$ cat config.mk
export PLATFORM = ihp-sg13g2
export DESIGN_NAME = pavan_handshake_pulse_src_ctrl
export DESIGN_NICKNAME = d
export VERILOG_FILES = /design/src/rtl/pavan_handshake_pulse_src_ctrl_pkg.sv /design/src/rtl/pavan_sat_updown_cnt.sv /design/src/rtl/pavan_handshake_pulse_src_ctrl.sv
export SDC_FILE = /design/constraint.sdc
export NUM_CORES = 1
export LEC_CHECK = 0
export ABC_AREA = 1
export BUFFER_PORTS_ARGS = -buffer_cell sg13g2_buf_2
export CAP_MARGIN = 0
export CORE_ASPECT_RATIO = 0.8
export CORE_UTILIZATION = 30
export CTS_CLUSTER_DIAMETER = 120
export DETAILED_ROUTE_END_ITERATION = 6
export PLACE_DENSITY_LB_ADDON = 0.05
export SYNTH_ARGS = -nofsm -noshare
export SYNTH_HDL_FRONTEND = slang
export SYNTH_HIERARCHICAL = 1
export SYNTH_SLANG_ARGS = --single-unit
$ cat constraint.sdc
create_clock -name clk_a -period 1.2 [get_ports clk_a]
set_input_delay 0.12 -clock clk_a [delete_from_list [all_inputs] [get_ports clk_a]]
set_output_delay 0.12 -clock clk_a [all_outputs]
set_load 0.01 [all_outputs]
$ cat src/rtl/pavan_handshake_pulse_src_ctrl_pkg.sv
// Shared types and constants for the handshake pulse source controller.
package pavan_handshake_pulse_src_ctrl_pkg;

    // Controller state encoding.
    typedef enum logic [2:0] {
        IDLE      = 3'd0,
        ISSUE     = 3'd1,
        WAIT_RISE = 3'd2,
        WAIT_FALL = 3'd3,
        GUARD     = 3'd4
    } state_t;

    // Default pending counter width and the deepest queue it can hold.
    localparam int CNT_W_DEFAULT = 4;
    localparam int PEND_MAX      = (1 << CNT_W_DEFAULT) - 1;

    // Bits needed to hold values 0..max_val, never less than one.
    function automatic int cnt_width(input int max_val);
        return (max_val < 1) ? 1 : $clog2(max_val + 1);
    endfunction

endpackage

$ cat src/rtl/pavan_sat_updown_cnt.sv
// Saturating up/down counter: never wraps in either direction; an increment
// that arrives while full (with no matching decrement) is dropped and flagged.
module pavan_sat_updown_cnt #(
    parameter int W = 4
) (
    input  logic         clk_a,
    input  logic         rst_n,
    input  logic         inc,
    input  logic         dec,
    output logic [W-1:0] cnt,
    output logic         full,
    output logic         drop
);

    assign full = &cnt;
    // A coincident decrement frees a slot, so only a lone increment at full is lost.
    assign drop = inc & ~dec & full;

    // Count update; inc and dec together cancel out.
    always_ff @(posedge clk_a or negedge rst_n) begin
        if (!rst_n) begin
            cnt <= '0;
        end else if (inc && !dec && !full) begin
            cnt <= cnt + W'(1);
        end else if (dec && !inc && (cnt != '0)) begin
            cnt <= cnt - W'(1);
        end
    end

endmodule

$ cat src/rtl/pavan_handshake_pulse_src_ctrl.sv
// Transmit-side controller for the handshake pulse synchronizer: queues local
// events and issues them one at a time, tracking each busy rise/fall handshake.
module pavan_handshake_pulse_src_ctrl
    import pavan_handshake_pulse_src_ctrl_pkg::*;
#(
    parameter int CNT_W        = CNT_W_DEFAULT,
    parameter int GUARD_CYCLES = 1,
    parameter int RISE_TO      = 4
) (
    input  logic             clk_a,
    input  logic             rst_n,
    input  logic             evt_in,
    input  logic             busy_in,
    input  logic             clr_err,
    output logic             pulse_out,
    output logic             tx_done,
    output logic [CNT_W-1:0] pending,
    output logic             overflow,
    output logic             lost,
    output logic             idle
);

    localparam int TO_W = cnt_width(RISE_TO);
    localparam int G_W  = cnt_width(GUARD_CYCLES);
    localparam logic [TO_W-1:0] TO_LOAD = TO_W'(RISE_TO);
    localparam logic [G_W-1:0]  G_LOAD  = G_W'(GUARD_CYCLES);

    state_t          state, state_n;
    logic [TO_W-1:0] to_cnt, to_cnt_n;
    logic [G_W-1:0]  g_cnt, g_cnt_n;
    logic            pulse_n, done_n, lost_set, deq;
    logic            pend_full, pend_drop, ovf_set;

    pavan_sat_updown_cnt #(.W(CNT_W)) u_pend_cnt (
        .clk_a (clk_a),
        .rst_n (rst_n),
        .inc   (evt_in),
        .dec   (deq),
        .cnt   (pending),
        .full  (pend_full),
        .drop  (pend_drop)
    );

    assign ovf_set = pend_full & pend_drop;
    assign idle    = (state == IDLE) && (pending == '0);

    // Next-state, counter and strobe decode; dequeue only from IDLE with busy low.
    always_comb begin
        state_n  = state;
        to_cnt_n = to_cnt;
        g_cnt_n  = g_cnt;
        pulse_n  = 1'b0;
        done_n   = 1'b0;
        lost_set = 1'b0;
        deq      = 1'b0;
        case (state)
            IDLE: begin
                if ((pending != '0) && !busy_in) begin
                    deq     = 1'b1;
                    pulse_n = 1'b1;
                    state_n = ISSUE;
                end
            end
            ISSUE: begin
                state_n  = WAIT_RISE;
                to_cnt_n = TO_LOAD;
            end
            WAIT_RISE: begin
                if (busy_in) begin
                    state_n = WAIT_FALL;
                end else if (to_cnt <= TO_W'(1)) begin
                    // Timed out; the dequeued event is abandoned, not re-queued.
                    to_cnt_n = '0;
                    lost_set = 1'b1;
                    state_n  = GUARD;
                    g_cnt_n  = G_LOAD;
                end else begin
                    to_cnt_n = to_cnt - TO_W'(1);
                end
            end
            WAIT_FALL: begin
                if (!busy_in) begin
                    done_n = 1'b1;
                    if (GUARD_CYCLES > 0) begin
                        state_n = GUARD;
                        g_cnt_n = G_LOAD;
                    end else begin
                        state_n = IDLE;
                    end
                end
            end
            GUARD: begin
                if (g_cnt <= G_W'(1)) begin
                    g_cnt_n = '0;
                    state_n = IDLE;
                end else begin
                    g_cnt_n = g_cnt - G_W'(1);
                end
            end
            default: state_n = IDLE;
        endcase
    end

    // State, counters, registered strobes and sticky flags (set beats clear).
    always_ff @(posedge clk_a or negedge rst_n) begin
        if (!rst_n) begin
            state     <= IDLE;
            to_cnt    <= '0;
            g_cnt     <= '0;
            pulse_out <= 1'b0;
            tx_done   <= 1'b0;
            overflow  <= 1'b0;
            lost      <= 1'b0;
        end else begin
            state     <= state_n;
            to_cnt    <= to_cnt_n;
            g_cnt     <= g_cnt_n;
            pulse_out <= pulse_n;
            tx_done   <= done_n;
            overflow  <= ovf_set | (overflow & ~clr_err);
            lost      <= lost_set | (lost & ~clr_err);
        end
    end

endmodule

**Word level (Yosys, flattened, before mapping)**

Cells that the tools add are included.

- Bits in registers: 14
- Latch bits: 0
- Memory bits (writable): 0
- Memory bits (read-only): 0
- Input port bits: 5
- Output and inout bits: 9
- Logic and storage cells: 62
- Memories kept: 0

- Add/subtract/negate cells: 3
- Multipliers: 0
- Divide/modulo/power cells: 0
- $lt $le $gt $ge: 1
- Eq/ne operators: 7
- Shift operators: 0
- Muxes and demuxes: 17
- Bitwise gates (word level): 9
- Reduce and logical (&&, ||, !) cells: 18

Operators with widths:

| cell | number |
|---|---|
| 2-to-1 mux 3 bit | 6 |
| case mux 3 bit (4 select lines) | 1 |
| 2-to-1 mux 4 bit | 2 |
| 2-to-1 mux 1 bit | 7 |
| equality test 3 x 2 -> 1 bit, second input constant | 2 |
| logical AND 1 bit | 6 |
| case mux 3 bit (2 select lines) | 1 |
| AND 1 bit | 5 |
| adder 4 x 1 -> 4 bit, second input constant | 1 |
| zero test 1 bit | 4 |
| zero test 4 bit | 1 |
| inequality test 2 bit, second input constant | 2 |
| AND reduction 4 bit | 1 |
| nonzero test 2 bit | 2 |
| nonzero test 4 bit | 1 |
| subtractor 4 x 1 -> 4 bit, second input constant | 1 |
| equality test 3 x 1 -> 1 bit, second input constant | 1 |
| <= comparator 3 x 1 -> 1 bit, second input constant | 1 |
| zero test 3 bit | 1 |
| inequality test 3 bit, second input constant | 1 |
| AND reduction 3 bit | 1 |
| subtractor 3 x 1 -> 3 bit, second input constant | 1 |
| inequality test 2 x 1 -> 1 bit, second input constant | 1 |
| inverter 1 bit | 2 |
| other kinds (2) | 3 |

**Longest topological paths before layout**

Gate-level depths: netlist of the first run.

- Depth after elaboration: 9
- Mapped depth: 13
- Gate-level depth less buffers: 13

**By module**

The synthesis of the first run kept the hierarchy.

By module, submodules not included:

| module | times used | cells each | area an instance (sq um) | sequential area each (sq um) |
|---|---|---|---|---|
| pavan_handshake_pulse_src_ctrl | 1 | 58 | 907.2 | 489.9 |
| pavan_sat_updown_cnt | 1 | 47 | 562.4 | 196.0 |

**Least setup slack after synthesis of the first run**

No wires, ideal clock.

- Path kind: flip-flop to flip-flop
- Start point: reg u_pend_cnt.cnt[2]
- End point: reg u_pend_cnt.cnt[3]
- Library setup time: 0.120 ns
- Data arrival time: 1.044 ns
- Required time: 1.080 ns
- Setup slack: 0.036 ns
- Cell stages (with the launch flop): 14
- Clock period less this slack: 1.164 ns
- Cells stage by stage: dfrbpq_1 -> nor2_1 -> nand2_1 -> nand2_1 -> nor2_1 -> nor2_2 -> inv_1 -> nor2_1 -> o21ai_1 -> nand2_2 -> nand2_2 -> nand2_2 -> nand3_1 -> nand2_1

- Cells in the longest elaborated chain, start to end: 8
- Elaborated cells between the ends (all ways): 16

RTL lines:

| item | line | text |
|---|---|---|
| from (decl) | pavan_sat_updown_cnt.sv:10 | `output logic [W-1:0] cnt,` |
| from (signal assigned) | pavan_sat_updown_cnt.sv:24 | `cnt <= cnt + W'(1);` |
| from (signal assigned) | pavan_sat_updown_cnt.sv:26 | `cnt <= cnt - W'(1);` |
| nonzero test 4 bit (*) | pavan_handshake_pulse_src_ctrl.sv:58 | `if ((pending != '0) && !busy_in) begin` |
| logical AND 1 bit (*) | pavan_handshake_pulse_src_ctrl.sv:58 |  |
| 2-to-1 mux 1 bit (*) | pavan_handshake_pulse_src_ctrl.sv:58 |  |
| 2-to-1 mux 1 bit (*) | pavan_handshake_pulse_src_ctrl.sv:56 | `case (state)` |
| net deq | pavan_handshake_pulse_src_ctrl.sv:31 | `logic pulse_n, done_n, lost_set, deq;` |
| zero test 1 bit | pavan_sat_updown_cnt.sv:23 | `end else if (inc && !dec && !full) begin` |
| logical AND 1 bit (2 in series) | pavan_sat_updown_cnt.sv:23 |  |
| 2-to-1 mux 4 bit / nonzero test 2 bit (equally long branches) | n/a |  |

Mark *: on every way through the listed nets, which the timed path passes. The rest lies on a longest branch. The select of a mux whose other input is x is not followed.
A chain may end at the register's enable or synchronous reset.

**Worst setup path in the final report of the first run**

- Start point: reg state[1]
- End point: reg u_pend_cnt.cnt[3]

- Cells in the longest elaborated chain, start to end: 6
- Elaborated cells between the ends (all ways): 9

RTL lines:

| item | line | text |
|---|---|---|
| from (decl) | pavan_handshake_pulse_src_ctrl.sv:28 | `state_t state, state_n;` |
| from (signal assigned) | pavan_handshake_pulse_src_ctrl.sv:115 | `state <= state_n;` |
| zero test 3 bit (*) | pavan_handshake_pulse_src_ctrl.sv:56 |  |
| 2-to-1 mux 1 bit (*) | pavan_handshake_pulse_src_ctrl.sv:56 |  |
| net deq | pavan_handshake_pulse_src_ctrl.sv:31 |  |
| zero test 1 bit | pavan_sat_updown_cnt.sv:23 |  |
| logical AND 1 bit (2 in series) | pavan_sat_updown_cnt.sv:23 |  |
| 2-to-1 mux 4 bit / nonzero test 2 bit (equally long branches) | n/a |  |

Mark *: on every way through the listed nets, which the timed path passes. The rest lies on a longest branch.

==> impl_metrics.ini, run 1 <==
[run_status]
status = completed

[cts]
cts_sinks = 14
htree_levels = 1
path_clk_slew_ns = 0.05
cts_tree = done
clock_path_buffers = 2
cts_buffers = 3
clockRootBuffer = buf_4
clk-insertion-delay-late_ns = 0.18
hold_buffers = 0

[timing]
fin_worst_skew_ns = 0.000373
relSlewSlack_pct = 90.8
layout_min_cycle_time_ns = 1.15
drv_fanout = 0
hold_viol = 0
post-route-period-util_pct = 96.0
rsz0062_at_grt = yes
maxSlewViolCount = 0
setup_ws_ns = 0.0482
tightest_slew_ns = 0.230
tns_ns = 0
fmax_ghz = 0.868
whs_ns = 0.0907
setup_violations = 0

[critical_path]
path_delay_family = simple AND/OR/NAND/NOR gates
crit_path_end_kind = flop
criticalPathCategory = reg -> reg
crit_required_ns = 1.26
slowest_delay_ns = 0.20
cp_max_fo = 6
cp_cell_sequence = inv_4 -> nand3_1 -> nor2_2 -> nor2_2 -> nand2_2 -> buf_2 -> inv_2 -> o21ai_1 -> inv_1 -> nand2_2 -> nand3_1 -> nand2_1
crit_arrival_ns = 1.21
start_kind = flop
critPathBufInv = 4
cpMaxStageDelayCell = dfrbpq_2

[global_route]
grt_pass1_vias = 775
grt_max_degree = 9
grt_usage_pct = 3.53
grt_antenna_before_repair = 0
grt_pass1_wl_um = 4300
grt_overflow_total = 0

[logic_synthesis]
syn_inst = 105
yosysTopAreaCellShare_pct = 46.7
ys_ff_latch = 14
synth_cell_types = 18
synth_fp_nets = 110
synth_top_cell_by_area = dfrbpq_1
synth_area_leaders = dfrbpq_1 47%, nand2_2 8.9%, o21ai_1 7.4%
syn_avg_cell_area_um2 = 14.0
synthTopCellsByCount = 14 x dfrbpq_1, 14 x inv_1, 14 x nand2_1
ys_seq_area_share_pct = 46.7
ys_warn_count = 4
synth_area_um2 = 1470
yosys_most_used_dff = dfrbpq_1

[pwr]
leakage_nw = 186
power.density_nw_per_um2 = 1110
ir_drop_uv = 5610
power_mw = 2.03

[floorplanning]
start_util_pct = 31.2
nWellTaps = 0
dieWidth_um = 113
io_pins = 14
core_um2 = 4700
dieArea_um2 = 11100
fp-row-count = 16
die_y_um = 97.6

[layout]
fillers = 317
area_delta_synth_final_pct = 24.0
utilization_pct = 38.7
antenna_cells = 0
final_cells = 141
nets = 148
drive_above_1_share_pct = 37.6
design_area_um2 = 1820

[route]
drt_first_pass_iters = 2
ant_nets = 0
routedWlPerCell_um = 18.3
drt-total-wl_um = 2580
drcViolationCount = 0
first_iter_violations = 19
vias = 740
viasPerCell = 5.25

[place]
place_area_um2 = 1690
post-dp-hpwl_um = 2080
numPortBuffers = 13
dp_cells = 132
place_ws_ns = -0.0111
globalplace.congestion = 0.455

[min_path]
hold_path_class = in -> reg

[run]
drv_cap = 0
[path summary, 6_finish.rpt]
| check | startpoint | to | slack [ns] | cells after the start |
|---|---|---|---|---|
| max in group asynchronous | rst_n | to_cnt[1] | 0.72 | 2 |
| worst max-delay path | state[1] | u_pend_cnt/cnt[3] | 0.05 | 12 |
| worst max register to register | state[1] | u_pend_cnt/cnt[3] | 0.05 | 12 |
| worst min-delay path | busy_in | tx_done | 0.09 | 2 |
| worst min register to register | overflow | overflow | 0.29 | 2 |
| min in group asynchronous | rst_n | state[0] | 0.18 | 1 |
[area by class of cell]
cell class	count	area, um2	area share, %
Clock buffer	3	43.5	2.39
Inverter	19	122	6.67
Multi-Input combinational cell	72	697	38.2
Sequential cell	14	689	37.8
Timing Repair Buffer	33	270	14.8
[cell families after synthesis]
| kind of cell | count (synthesis) | synth area share (%) |
|---|---|---|
| compound gates | 17 | 10.6 |
| xor+xnor | 2 | 1.98 |
| flops | 14 | 46.7 |
| simple gates | 53 | 32.8 |
| buf+inv | 19 | 7.90 |
[power breakdown]
group | switching, mW | internal [mW]
combinational | 0.535 | 0.367
clock | 0.0964 | 0.0924
sequential | 0.0494 | 0.890
total | 0.680 | 1.35
[cells in the final DEF, fill, tap and decap left out, types with 3 or more instances in the layout]
cell type	n
buf_1	16
buf_2	17
buf_4	3
dfrbpq_1	12
inv_1	11
inv_2	7
nand2_1	12
nand2_2	14
nand3_1	10
nor2_1	6
nor2_2	5
o21ai_1	12
[repair_timing]
| action | in CTS | in global routing |
|---|---|---|
| pin swaps | 4 | 9 |
| setup buffers | 0 | 6 |
| hold endpoints to repair | 0 | 0 |
| resized for setup | 2 | 13 |
| endpoints found under the setup margin | 1 | 3 |
[state kept, by name, summed over array words and instances, names as in the netlist]
| name | count |
|---|---|
| state | 3 |
| tx_done | 1 |
| lost | 1 |
| pulse_out | 1 |
| to_cnt | 3 |
| overflow | 1 |
| u_pend_cnt/cnt | 4 |
[per-layer routing]
layer	wire [um]	vias up	track usage [%]
Metal5	0	-	0
Metal4	0	0	0
Metal3	1310	0	6.81
Metal2	1270	320	7.31
Metal1	-	420	-
No activity file was read; power rests on OpenSTA's default activity.
==> run 2: changes to the inputs <==
Settings changed: CORE_AREA from default to 18 18 81 84, CORE_ASPECT_RATIO 0.8 to default, CORE_UTILIZATION 30 to default, DIE_AREA from default to 0 0 99 102.
==> impl_metrics.ini, run 2 (synthesized netlist as in run 1, its figures left out) <==
[timing]
fin_worst_skew_ns = 0.000826
tns_ns = 0
fmax_ghz = 0.863
setup_violations = 0
hold_viol = 0
relSlewSlack_pct = 91.3
whs_ns = 0.0850
post-route-period-util_pct = 96.6
tightest_slew_ns = 0.217
maxSlewViolCount = 0
setup_ws_ns = 0.0410
drv_fanout = 0
layout_min_cycle_time_ns = 1.16
rsz0062_at_grt = yes

[critical_path]
cp_cell_sequence = nor2_2 -> nand2_2 -> nand2_2 -> nor2_2 -> nor2_2 -> nand2_2 -> buf_1 -> a21oi_1 -> a22oi_1 -> o21ai_1 -> o21ai_1
crit_arrival_ns = 1.22
criticalPathCategory = reg -> reg
cpMaxStageDelayCell = dfrbpq_2
slowest_delay_ns = 0.21
crit_path_end_kind = flop
crit_required_ns = 1.26
cp_max_fo = 8
reg2reg_slack_ns = 0.04
start_kind = flop

[global_route]
grt_antenna_before_repair = 0
grt_pass1_wl_um = 3970
grt_pass1_vias = 711
grt_usage_pct = 3.53
grt_overflow_total = 0
grt_max_degree = 9

[layout]
nets = 143
final_cell_mix = 18 x buf_2, 14 x nand2_2, 13 x buf_1
area_delta_synth_final_pct = 19.9
largest_reg_flops = 4
antenna_cells = 0
regMostFlops = u_pend_cnt/cnt
final_cells = 136
drive_above_1_share_pct = 36.8
top_regs = u_pend_cnt/cnt: 4 flops, state: 3 flops, to_cnt: 3 flops
layout_commonest_cell = buf_2

[route]
drt_first_pass_iters = 4
ant_nets = 0
wl_metal4_um = 20
vias = 725
metal2Wirelength_um = 1490
drt-total-wl_um = 2580
metal3_length_um = 1060
first_iter_violations = 20
routedWlPerCell_um = 18.9
viasPerCell = 5.33
drcViolationCount = 0

[run_status]
status = completed

[floorplanning]
core_um2 = 4010
die_y_um = 102
nWellTaps = 0
start_util_pct = 36.7
dieArea_um2 = 10100
io_pins = 14
fp-row-count = 17
dieWidth_um = 99

[place]
globalplace.congestion = 0.450
numPortBuffers = 13
post-dp-hpwl_um = 1990
dp_cells = 129
place_ws_ns = 0.0192

[cts]
cts_buffers = 3
path_clk_slew_ns = 0.07
clk-insertion-delay-late_ns = 0.17
cts_sinks = 14
clockRootBuffer = buf_2
clock_path_buffers = 2
cts_tree = done
htree_levels = 1

[pwr]
ir_drop_uv = 6320
power_mw = 1.96
power.density_nw_per_um2 = 1110
leakage_nw = 146

[min_path]
hold_path_class = in -> reg

[run]
drv_cap = 0
## run 2: final timing paths
| check | start | endpoint | cells past startpoint |
|---|---|---|---|
| hold reg to reg | lost | lost | 2 |
| setup / recovery | u_pend_cnt/cnt[0] | u_pend_cnt/cnt[1] | 11 |
| setup reg to reg | u_pend_cnt/cnt[0] | u_pend_cnt/cnt[1] | 11 |
| hold / removal | busy_in | tx_done | 2 |
| max in group asynchronous | rst_n | to_cnt[0] | 2 |
| min in group asynchronous | rst_n | u_pend_cnt/cnt[3] | 1 |
## run 2: per-layer routing
metal,global-route usage (%),vias up,share of wire [%]
Metal4,0,0,0.78
Metal5,0,-,0
Metal2,8.79,309,58
Metal1,-,410,-
Metal3,5.61,6,41
## run 2: power breakdown
part,switching [mW],internal (mW)
combinational,0.537,0.348
sequential,0.0525,0.886
clock,0.0870,0.0503
total,0.677,1.28
## run 2: timing repair
action                                 CTS  global route
gates resized for setup                  1            12
pin swaps                                1             5
endpoints found under the hold margin    0             0
hold buffers                             0             0
setup buffers                            0             4
setup endpoints to repair                1             3
## run 2: cell type report
class	instances	area [um2]
fillers	264	2250
flip-flops and latches	14	689
clock buffers	3	27.2
inverters	19	120
multi-input cells	72	695
repair buffers	28	230
## run 2: stage by stage
step	instance area (um2)	utilization [%]
2_1_floorplan	1470	-
3_3_place_gp	1670	41.6
3_5_place_dp	1670	41.6
4_1_cts	1700	42.4
5_1_grt	1760	43.9
6_report	1760	43.9
## run 2: worst max-delay path, delay by kind of cell, from the launching register on
family | cells | cell delay (ns)
buffers and inverters | 1 | 0.10
flip-flops | 1 | 0.21
AND/OR/NAND/NOR | 6 | 0.43
AO/OA/AOI/OAI | 4 | 0.30
==> run 3: changes to the inputs <==
Settings changed: CORE_AREA 18 18 81 84 to 17 17 80 83, DIE_AREA 0 0 99 102 to 0 0 97 100, SYNTH_HIERARCHICAL 1 to default.
==> impl_metrics.ini, run 3 <==
[floorplanning]
nWellTaps = 0
fp-row-count = 16
dieArea_um2 = 9700
core_um2 = 3770
start_util_pct = 36.3
io_pins = 14
die_y_um = 100
dieWidth_um = 97

[timing]
fmax_ghz = 0.874
relSlewSlack_pct = 93.8
drv_fanout = 0
setup_violations = 0
hold_viol = 0
rsz0062_at_grt = yes
fin_worst_skew_ns = 0.00417
maxSlewViolCount = 0
whs_ns = 0.0809
layout_min_cycle_time_ns = 1.14
post-route-period-util_pct = 95.4
tightest_slew_ns = 0.156

[layout]
antenna_cells = 0
largest_reg_flops = 4
top_regs = u_pend_cnt.cnt: 4 flops, state: 3 flops, to_cnt: 3 flops
nets = 128
regMostFlops = u_pend_cnt.cnt
drive_above_1_share_pct = 26.4
final_cell_mix = 18 x inv_1, 17 x buf_2, 16 x nand2_1
layout_commonest_cell = inv_1
area_delta_synth_final_pct = 16.0
design_area_um2 = 1590

[global_route]
grt_usage_pct = 3.66
grt_antenna_before_repair = 0
grt_max_degree = 9
grt_overflow_total = 0
grt_pass1_wl_um = 3790
grt_pass1_vias = 662

[route]
first_iter_violations = 31
metal2Wirelength_um = 1430
drcViolationCount = 0
drt_first_pass_iters = 4
wl_metal4_um = 13
viasPerCell = 5.37
vias = 650
ant_nets = 0
drt-total-wl_um = 2440
routedWlPerCell_um = 20.1
metal3_length_um = 996

[critical_path]
critPathBufInv = 1
crit_required_ns = 1.27
worstRegToRegCells = 11
crit_top_cell = nand2_2
crit_end = u_pend_cnt.cnt[3]
reg2reg_slack_ns = 0.06
crit_path_end_kind = flop
cp_max_fo = 5
path_delay_family = simple AND/OR/NAND/NOR gates
start_kind = flop
worstSetupPathDepth = 11
crit_arrival_ns = 1.22
criticalPathCategory = reg -> reg
r2r-end = u_pend_cnt.cnt[3]
cpMaxStageDelayCell = dfrbpq_2
crit_path_start = state[0]
reg2reg_from = state[0]
cp_cell_sequence = nor3_2 -> nand3_1 -> nand3_1 -> buf_4 -> nand2_2 -> o21ai_1 -> nand2_2 -> nand2_2 -> nand2_2 -> nand3_1 -> nand2_1
slowest_delay_ns = 0.21

[pwr]
ir_drop_uv = 7100
leakage_nw = 139
power.density_nw_per_um2 = 1160

[min_path]
hold_path_class = in -> reg
min_path_cells = 2

[place]
post-dp-hpwl_um = 1900
globalplace.congestion = 0.471
place_area_um2 = 1520
numPortBuffers = 13

[cts]
htree_levels = 1
clk-insertion-delay-late_ns = 0.17
cts_buffers = 3
clock_path_buffers = 2
cts_sinks = 14
path_clk_slew_ns = 0.08
cts_tree = done
clockRootBuffer = buf_2

[logic_synthesis]
synth_area_leaders = dfrbpq_1 50%, nand2_1 8.5%, o21ai_1 7.9%
synth_fp_nets = 102
ys_ff_latch = 14
syn_avg_cell_area_um2 = 14.1
yosysTopAreaCellShare_pct = 50.0
yosysMostFrequentCell = inv_1
yosys_most_used_dff = dfrbpq_1
synth_area_um2 = 1370
ys_seq_area_share_pct = 50.0
synth_top_cell_by_area = dfrbpq_1
syn_inst = 97
synthTopCellsByCount = 18 x inv_1, 16 x nand2_1, 14 x dfrbpq_1
ys_warn_count = 1
synth_cell_types = 18

[run_status]
status = completed

[run]
drv_cap = 0
[run 3: report_power, final]
part / internal, mW / total [mW] / switching (mW)
logic: 0.297 / 0.729 / 0.432
clock network: 0.0505 / 0.143 / 0.0927
registers: 0.896 / 0.978 / 0.0829
[run 3: layout make-up]
cell class | count | area, um2
sequential | 14 | 693
multi-input combinational | 65 | 588
timing repair buffer | 21 | 185
clock buffer | 3 | 27.2
inverter | 18 | 98.0
fill | 257 | 2180
[run 3: worst min path at each step]
| stage | startpoint | to | slack [ns] |
|---|---|---|---|
| 6_report | busy_in | tx_done | 0.08 |
| 5_1_grt | busy_in | tx_done | 0.06 |
| 4_1_cts | busy_in | tx_done | 0.07 |
| 3_5_place_dp | busy_in | tx_done | 0.27 |
| 3_3_place_gp | busy_in | tx_done | 0.27 |
| 2_1_floorplan | busy_in | tx_done | 0.18 |
[run 3: timing repair]
item                                    in CTS  in global routing
endpoints found under the setup margin       0                  4
gates resized for setup                      0                  4
setup buffers                                0                  4
hold buffers                                 0                  0
[run 3: logic make-up after synthesis]
family	share of synthesized area [%]
buf+inv	7.14
flops	50.0
xor+xnor	1.06
simple gates	29.1
compound gates	12.7
[run 3: stage by stage]
stage	setup slack (ns)	utilization, %	instances	TNS [ns]	power (mW)
after floorplan	0.158	-	97	0	1.45
after global placement	0.0789	40.3	114	0	1.68
after detailed placement	0.0679	40.3	114	0	1.68
after CTS	0.0353	41.0	117	0	1.81
after global routing	-0.0663	42.2	121	-0.158	1.99
final	0.0553	42.2	121	0	1.85
[run 3: metal layers]
layer   vias up  track usage (%)  share of wire [%]
Metal5        -                0              0.082
Metal4        2                0               0.53
Metal3        8             5.43                 41
Metal2      271             9.86                 58
Metal1      369                -                  -
[run 3: worst reg2reg max path, stage by stage, from the launching register on]
cell and delay, ns:
dfrbpq_2 0.21, nor3_2 0.12, nand3_1 0.11, nand3_1 0.08
buf_4 0.12, nand2_2 0.05, o21ai_1 0.08, nand2_2 0.10
nand2_2 0.04, nand2_2 0.04, nand3_1 0.04, nand2_1 0.05
